### src/rtl/even_fx_pipe.sv
// Even-pipe fixed-point/logical SIMD execution unit: lane arithmetic, LATENCY-deep result
// pipeline with per-stage forwarding taps, flush, illegal-op pulse and retire counter.
module even_fx_pipe #(
    parameter int unsigned DATA_W  = 128,
    parameter int unsigned LATENCY = 2,
    parameter int unsigned ADDR_W  = 7
) (
    input  logic                        clock,
    input  logic                        reset,
    input  logic                        in_valid,
    input  logic [3:0]                  op_sel,
    input  logic                        hw_mode,
    input  logic [DATA_W-1:0]           ra_input,
    input  logic [DATA_W-1:0]           rb_input,
    input  logic [9:0]                  I10_input,
    input  logic [ADDR_W-1:0]           rt_address_input,
    input  logic                        flush,
    output logic                        wrt_en,
    output logic [ADDR_W-1:0]           rt_address,
    output logic [DATA_W-1:0]           rt_value,
    output logic [LATENCY-1:0]          fwd_valid,
    output logic [ADDR_W*LATENCY-1:0]   fwd_addr,
    output logic [DATA_W*LATENCY-1:0]   fwd_data,
    output logic                        illegal_op,
    output logic [31:0]                 retired
);

    localparam int unsigned NumWords = DATA_W / 32;
    localparam int unsigned NumHalfs = DATA_W / 16;

    localparam logic [3:0] OpAdd  = 4'd1;
    localparam logic [3:0] OpSf   = 4'd2;
    localparam logic [3:0] OpAddi = 4'd3;
    localparam logic [3:0] OpSfi  = 4'd4;
    localparam logic [3:0] OpCg   = 4'd5;
    localparam logic [3:0] OpBg   = 4'd6;
    localparam logic [3:0] OpAnd  = 4'd7;
    localparam logic [3:0] OpAndc = 4'd8;
    localparam logic [3:0] OpOr   = 4'd9;
    localparam logic [3:0] OpXor  = 4'd10;

    logic [31:0]       w_sext32;
    logic [15:0]       w_sext16;
    logic [DATA_W-1:0] w_word_res;
    logic [DATA_W-1:0] w_half_res;
    logic [DATA_W-1:0] w_result;
    logic              w_legal;
    logic              w_capture;

    assign w_sext32 = {{22{I10_input[9]}}, I10_input};
    assign w_sext16 = {{6{I10_input[9]}}, I10_input};

    // Each 32-bit slice has its own adder; lane order only affects placement.
    for (genvar gi = 0; gi < NumWords; gi++) begin : g_word
        logic [31:0] w_a;
        logic [31:0] w_b;
        logic [32:0] w_sum;
        logic [31:0] w_res;

        assign w_a   = ra_input[gi*32 +: 32];
        assign w_b   = rb_input[gi*32 +: 32];
        assign w_sum = {1'b0, w_a} + {1'b0, w_b};

        // Word-lane arithmetic, including carry/borrow generate
        always_comb begin
            w_res = '0;
            case (op_sel)
                OpAdd:   w_res = w_sum[31:0];
                OpSf:    w_res = w_b - w_a;
                OpAddi:  w_res = w_a + w_sext32;
                OpSfi:   w_res = w_sext32 - w_a;
                OpCg:    w_res = {31'b0, w_sum[32]};
                OpBg:    w_res = {31'b0, (w_b >= w_a)};
                default: w_res = '0;
            endcase
        end

        assign w_word_res[gi*32 +: 32] = w_res;
    end

    for (genvar gi = 0; gi < NumHalfs; gi++) begin : g_half
        logic [15:0] w_a;
        logic [15:0] w_b;
        logic [15:0] w_res;

        assign w_a = ra_input[gi*16 +: 16];
        assign w_b = rb_input[gi*16 +: 16];

        // Halfword-lane arithmetic; CG/BG have no halfword form
        always_comb begin
            w_res = '0;
            case (op_sel)
                OpAdd:   w_res = w_a + w_b;
                OpSf:    w_res = w_b - w_a;
                OpAddi:  w_res = w_a + w_sext16;
                OpSfi:   w_res = w_sext16 - w_a;
                default: w_res = '0;
            endcase
        end

        assign w_half_res[gi*16 +: 16] = w_res;
    end

    // Final result select: lane width for arithmetic, full-width for logicals
    always_comb begin
        w_result = '0;
        case (op_sel)
            OpAdd, OpSf, OpAddi, OpSfi: w_result = hw_mode ? w_half_res : w_word_res;
            OpCg, OpBg:                 w_result = w_word_res;
            OpAnd:                      w_result = ra_input & rb_input;
            OpAndc:                     w_result = ra_input & ~rb_input;
            OpOr:                       w_result = ra_input | rb_input;
            OpXor:                      w_result = ra_input ^ rb_input;
            default:                    w_result = '0;
        endcase
    end

    assign w_legal   = (op_sel >= OpAdd) && (op_sel <= OpXor);
    assign w_capture = in_valid && w_legal && !flush;

    logic              r_valid [LATENCY];
    logic [ADDR_W-1:0] r_addr  [LATENCY];
    logic [DATA_W-1:0] r_data  [LATENCY];
    logic              r_illegal;
    logic [31:0]       r_retired;

    // Stage 1 capture; addr/data hold while the stage is empty
    always_ff @(posedge clock or posedge reset) begin
        if (reset) begin
            r_valid[0] <= 1'b0;
            r_addr[0]  <= '0;
            r_data[0]  <= '0;
        end else begin
            r_valid[0] <= w_capture;
            if (w_capture) begin
                r_addr[0] <= rt_address_input;
                r_data[0] <= w_result;
            end
        end
    end

    for (genvar gk = 1; gk < LATENCY; gk++) begin : g_stage
        // Stage gk+1 follows stage gk; flush kills the valid in flight
        always_ff @(posedge clock or posedge reset) begin
            if (reset) begin
                r_valid[gk] <= 1'b0;
                r_addr[gk]  <= '0;
                r_data[gk]  <= '0;
            end else begin
                r_valid[gk] <= r_valid[gk-1] && !flush;
                r_addr[gk]  <= r_addr[gk-1];
                r_data[gk]  <= r_data[gk-1];
            end
        end
    end

    // Illegal-op pulse reports even when flush drops the instruction
    always_ff @(posedge clock or posedge reset) begin
        if (reset) begin
            r_illegal <= 1'b0;
        end else begin
            r_illegal <= in_valid && (op_sel > OpXor);
        end
    end

    // Count completed write-backs; wraps naturally
    always_ff @(posedge clock or posedge reset) begin
        if (reset) begin
            r_retired <= '0;
        end else if (r_valid[LATENCY-1]) begin
            r_retired <= r_retired + 32'd1;
        end
    end

    for (genvar gk = 0; gk < LATENCY; gk++) begin : g_fwd
        assign fwd_valid[gk]                    = r_valid[gk];
        assign fwd_addr[gk*ADDR_W +: ADDR_W]    = r_addr[gk];
        assign fwd_data[gk*DATA_W +: DATA_W]    = r_data[gk];
    end

    assign wrt_en     = r_valid[LATENCY-1];
    assign rt_address = r_addr[LATENCY-1];
    assign rt_value   = r_data[LATENCY-1];
    assign illegal_op = r_illegal;
    assign retired    = r_retired;

endmodule

### config.mk
export PLATFORM = ihp-sg13g2
export DESIGN_NAME = even_fx_pipe
export DESIGN_NICKNAME = d
export VERILOG_FILES = /design/src/rtl/even_fx_pipe.sv
export SDC_FILE = /design/constraint.sdc
export NUM_CORES = 2
export LEC_CHECK = 0
export BUFFER_PORTS_ARGS = -buffer_cell sg13g2_buf_2
export CORE_MARGIN = 20
export CORE_UTILIZATION = 40
export DETAILED_ROUTE_END_ITERATION = 10
export GPL_ROUTABILITY_DRIVEN = 0
export PLACE_DENSITY = 0.63
export SYNTH_ARGS = -nofsm -noshare
export SYNTH_HDL_FRONTEND = slang
export SYNTH_SLANG_ARGS = --single-unit
### constraint.sdc
create_clock -name clock -period 13.3 [get_ports clock]
set_input_delay 0 -clock clock [delete_from_list [all_inputs] [get_ports clock]]
set_output_delay 0 -clock clock [all_outputs]
set_load 0.02 [all_outputs]
**Yosys cells after proc, flatten, opt, wreduce, memory -nomap -nowiden**

Cells that the tools add are included.

- Word-level logic and storage cells: 101
- Bits in registers: 305
- Bits of input ports: 282
- Output and inout bits: 441

- $add $sub $neg: 49
- Mux-type cells: 14
- Bitwise operators: 5
- Reductions and logical operators: 8
- Eq/ne operators: 10
- $lt $le $gt $ge: 7

Operator list:

| operator | number |
|---|---|
| $pmux W128 S6 | 1 |
| $pmux W32 S6 | 4 |
| $pmux W16 S4 | 8 |
| $add A16 B16 Y16 | 16 |
| $and A128 B128 Y128 | 2 |
| $sub A16 B16 Y16 | 16 |
| $sub A32 B32 Y32 | 8 |
| $add A32 B32 Y33 | 4 |
| $add A32 B32 Y32 | 4 |
| $ge A32 B32 Y1 | 4 |
| $mux W128 | 1 |
| $not A128 Y128 | 1 |
| $or A128 B128 Y128 | 1 |
| $xor A128 B128 Y128 | 1 |
| $add A32 B1 Y32 const B | 1 |
| $eq A4 B3 Y1 const B | 4 |
| $eq A4 B4 Y1 const B | 3 |
| $eq A4 B2 Y1 const B | 2 |
| $logic_and A1 B1 Y1 | 5 |
| $eq A4 B1 Y1 const B | 1 |
| $ge A4 B1 Y1 const B | 1 |
| $gt A4 B4 Y1 const B | 1 |
| $le A4 B4 Y1 const B | 1 |
| $reduce_or A4 Y1 | 1 |
| other kinds (2) | 2 |

**Longest topological paths before layout**

- Word-level depth: 4
- Mapped depth: 26
- Depth with buffers taken out: 17

**Least setup slack after synthesis**

Ideal clock, no wire load.

- Kind: reg-to-reg
- Start: register r_valid (netlist bit wrt_en)
- End: register r_retired[31] (netlist: retired[31])
- Arrival time: 3.019 ns
- Path slack: 10.157 ns
- Library setup time: 0.124 ns
- Cell stages (with the launch flop): 25
- Path through: dfrbpq_1 > buf_8 > and4_1 > buf_8 > and3_1 > buf_4 > and3_2 > and2_1 > buf_8 > nand3_1 > nor2_2 > and4_1 > buf_8 > nand3_1 > nor2_2 > nand3_1 > nor2_2 > and4_1 > buf_8 > and4_1 > buf_8 > nand3_1 > nor2_2 > nand3_1 > xnor2_1

RTL lines:

| what | RTL line | RTL |
|---|---|---|
| start: declaration | 121 | `logic r_valid [LATENCY];` |
| start signal: indexed assignment | 150 | `r_valid[gk] <= r_valid[gk-1] && !flush;` |
| end signal: assignment | 171 | `r_retired <= r_retired + 32'd1;` |
| end: declaration | 125 | `logic [31:0] r_retired;` |

**Final worst setup path**

- Start: input port ra_input[97]
- End: register r_data (netlist bit fwd_data[126])

- Longest elaborated chain between the ends: 4

Ends and longest elaborated chain:

| what | RTL line | RTL |
|---|---|---|
| start: declaration | 13 | `input logic [DATA_W-1:0] ra_input,` |
| $sub A32 B32 Y32 (tied with other cells) | 71 | `OpSfi: w_res = w_sext32 - w_a;` |
| $pmux W32 S6 (*) | 67 | `case (op_sel)` |
| $mux W128 | 108 | `OpAdd, OpSf, OpAddi, OpSfi: w_result = hw_mode ? w_half_res : w_word_res;` |
| $pmux W128 S6 (*) | 107 | `case (op_sel)` |
| end: declaration | 123 | `logic [DATA_W-1:0] r_data [LATENCY];` |

Mark *: on every way between the ends. The rest lies on a longest branch, timed or not.
A chain may end at the register's enable or synchronous reset.

==> results.txt <==
Clk slew on worst S/H paths - 0.03 ns
Status - complete, no violations
Worst setup margin - 8.771 ns
IO Port Bufs - 722
Library cells used by synthesis - 38
Placed cells - 8,237
Routed wire length - 307.6 mm
Mapped Area - 89,530 sq um
Reg2reg path depth - 17
Crit path max-delay cell type - nor4_1
Yosys reg bits - 305
Non-filler cells, final - 8,332
Switching Fraction - 34.64%
Fmax - 0.2208 GHz
Avg Cell Area, Syn - 11.24 sq um
Sw power - 1356 uW
Peak supply drop - 2.752 mV
Detail-routed net length per standard cell - 36.92 microns
Die height - 513.1 microns
Grt ovf - 0
I/O Pins - 723
Postcts setup bufs - 0
Sequential share of the synthesized area - 16.69%
Wire length on Metal2 - 133.6 mm
Crit start category - input pin
Layout cell share with drive strength beyond 1 - 9.855%
Place WS - 8.903 ns
CTS root buffer - buf_16
Syn_nets - 8,246
Worst reg-to-reg setup slack - 10.26 ns
Clock buffer depth - 3
Final period util - 34.05%
Worst Hold Launch - rb_input[99]
Die area - 263,300 sq um
Clock Power Share - 22.1%
Initial antenna violation count - 2
Hold Path Sink - fwd_data[99]$_DFFE_PP0P_
Synth Warn # - 1
Most frequent cells in the layout - o21ai_1 (927), buf_1 (783), nor2_1 (773), xnor2_1 (725), buf_2 (722)
Final Critical Period - 4.529 ns
Worst endpoint data arrival time - 4.71 ns
TritonCTS sink count - 305
CP Capture Type - flop
Slew headroom - 58.98%
RSZ-0062 raised after global routing - no
Initial Util - 40.40%
First-pass GRT wire length - 436.7 mm
Final HPWL DP - 256.3 mm
Max cap viols - 0
Seq pwr share - 39.5%
Setup_tns - 0 ns
Final ANT Viol Nets - 0
Comb pwr share - 38.4%
Largest stage delay on the critical path - 0.68 ns
Min-Delay Path Class - input pin to flop
Pin count of the biggest net entering global routing - 9
Top routing layer in use - Metal5
Buf+Inv Stages, Crit Path - 3
Post-synthesis mux area share - 1.581%
Number of global-route vias before repair - 54.76k
Simple-gate portion of the synthesized area - 26.91%
All-Layer GR Usage - 14.39%
Leak - 8.332 uW
Iter 0 DRT Violations - 5,467
Post-Route Skew - 0.01339 ns
Vias - 59.48k
Compound-Gate Fraction of Synth Area - 25.65%
Commonest non-fill, non-tap cell in the layout - o21ai_1
PwrDens - 41.67 nW/um^2
Nets - 8,610
Max-fanout violation count - 0
CTS tree - done
Hold path cells - 6
Die Width - 513.1 microns
Core area - 221,600 sq um
Cell family with most CP delay - simple AND/OR/NAND/NOR gates
1st-pass router iterations - 5
Internal Power - 2551 uW
Vias per inst - 7.139
Row count - 124
Crit path cell chain - dlygate4sd3_1 -> buf_2 -> nor4_2 -> nand4_1 -> nor4_1 -> and2_1 -> nor2_1 -> xnor2_1 -> nand3b_1 -> nand3b_1 -> a221oi_1 -> o21ai_1 -> a21oi_2 -> mux2_1 -> mux2_1 -> nand4_1 -> a221oi_1 -> dlygate4sd3_1 -> nor4_1
CP Class - input pin to flop
H-tree levels - 3
Fill count - 14.47k
CTS buffer count - 48
Final Hold Fails - 0
Skew-Pair Late Insertion Delay - 0.31 ns
Worst Tran Pin Value - 1.029 ns
Area delta synth->final - 4.953%
Critical Path RT - 13.48 ns
Capturing point of the worst reg2reg path - retired[31]$_DFFE_PP0P_
Mapped Cells - 7,964
Final Max Slew Viols - 0
XOR/XNOR Fraction of Synth Area - 15.06%
R2R Path Start - wrt_en$_DFF_PP0_
Metal3 Wirelength - 140.3 mm
Post-route DRC - 0
Wire length on Metal4 - 31.02 mm
Crit-path max FO - 6
Well tap count - 0
Final setup fails - 0
Largest family of logic cells by synthesized area - simple AND/OR/NAND/NOR gates
[metal layers]
| layer | vias to the layer above | global-route usage (%) |
|---|---|---|
| Metal5 | - | 0.2627 |
| Metal4 | 190 | 1.596 |
| Metal3 | 3802 | 23.72 |
| Metal2 | 27830 | 32.91 |
| Metal1 | 27670 | - |
[how the worst max path moves through the flow]
stage	depth (start not counted)	from	slack, ns	endpoint
finish	19	ra_input[97]	8.77	fwd_data[126]$_DFFE_PP0P_
global route	19	ra_input[97]	8.62	fwd_data[126]$_DFFE_PP0P_
CTS	19	ra_input[97]	8.99	fwd_data[126]$_DFFE_PP0P_
detailed placement	21	op_sel[3]	8.90	fwd_data[62]$_DFFE_PP0P_
global placement	21	op_sel[3]	9.11	fwd_data[62]$_DFFE_PP0P_
floorplan	1	reset	7.95	fwd_addr[0]$_DFFE_PP0P_
[through the flow]
step                      utilization (%)  power [uW]  hold WS, ns  cell area, sq um
final                               42.40        3916      0.09532             93960
after global routing                42.40        4092      0.01048             93960
after CTS                           42.40        3904    0.0003343             93960
after detailed placement            41.07        3024       0.1410             91020
after global placement              41.07        3007       0.1346             91020
after floorplan                         -        2583      0.05278             89530
[flip-flops by register name (all words and copies together) (netlist names)]
register	cells
retired	32
rt_address	7
fwd_valid	1
rt_value	128
wrt_en	1
illegal_op	1
fwd_addr	7
fwd_data	128
[power groups by stage]
stage               Sequential, uW  Combinational [uW]  Clock, uW
CTS                           1550                1480        870
floorplan                     1650                 931          0
global placement              1560                1450          0
global route                  1570                1610        911
finish                        1550                1500        865
detailed placement            1560                1470          0
[logic make-up (layout without fill, tap and decap cells)]
kind of cell / Yosys count / after routing
XOR/XNOR: 929 / 929
other: 0 / 1
AO/OA/AOI/OAI: 2250 / 2250
buffers and inverters: 1578 / 1945
flip-flops: 305 / 305
multiplexers: 78 / 78
AND/OR/NAND/NOR: 2824 / 2824
[area by class of cell]
cell class	instances	area (sq um)	area share [%]
antenna	1	5.443	0.005793
inverter	346	1889	2.010
timing repair buffer	1546	12900	13.73
clock inverter	3	18.14	0.01931
clock buffer	50	2246	2.391
sequential	305	14940	15.90
multi-input combinational	6081	61960	65.94
[worst reg2reg max path, stage delays in order (launching register included)]
cell      delay [ns]
dfrbpq_1        0.24
and4_1          0.23
and3_1          0.18
and3_2          0.17
and2_1          0.12
nand3_1         0.16
nor2_2          0.13
and4_1          0.24
nand3_1         0.16
nor2_2          0.11
nand3_1         0.15
nor2_2          0.12
and4_1          0.23
and4_1          0.22
nand3_1         0.15
nor2_2          0.10
nand3_1         0.11
xnor2_1         0.10
[synthesized netlist by cell type]
master / n / area, sq um
nand4_1: 82 / 892.7
mux2_1: 78 / 1415
nor2_1: 773 / 5610
a221oi_1: 286 / 4151
and2_1: 159 / 1442
nand2_1: 720 / 5225
nand3b_1: 32 / 406.4
a21oi_1: 644 / 5842
buf_1: 846 / 6140
nor2_2: 10 / 108.9
nand2_2: 7 / 76.20
a21oi_2: 3 / 43.55
nand2b_2: 2 / 29.03
dfrbpq_1: 305 / 14940
a22oi_1: 237 / 2571
buf_4: 108 / 1568
or2_1: 123 / 1116
and3_1: 56 / 711.2
and4_1: 23 / 333.8
nand3_1: 273 / 2477
o21ai_1: 927 / 8410
nor2b_1: 98 / 889.1
or3_1: 29 / 368.3
or4_1: 24 / 348.4
nor4_1: 47 / 511.7
nor4_2: 12 / 261.3
buf_2: 243 / 2204
nor3_1: 195 / 1769
inv_2: 3 / 21.77
buf_8: 35 / 825.6
nand2b_1: 148 / 1343
nor3_2: 8 / 130.6
and3_2: 2 / 25.40
nor2b_2: 1 / 12.70
xnor2_1: 725 / 10520
inv_1: 343 / 1867
xor2_1: 204 / 2961
a21o_1: 153 / 1943
[repair_timing]
| item | in CTS | in global routing |
|---|---|---|
| resized for setup | 0 | 0 |
| hold buffers | 41 | 0 |
| hold endpoints to repair | 35 | 0 |
Power figures use the tool's default switching activity.
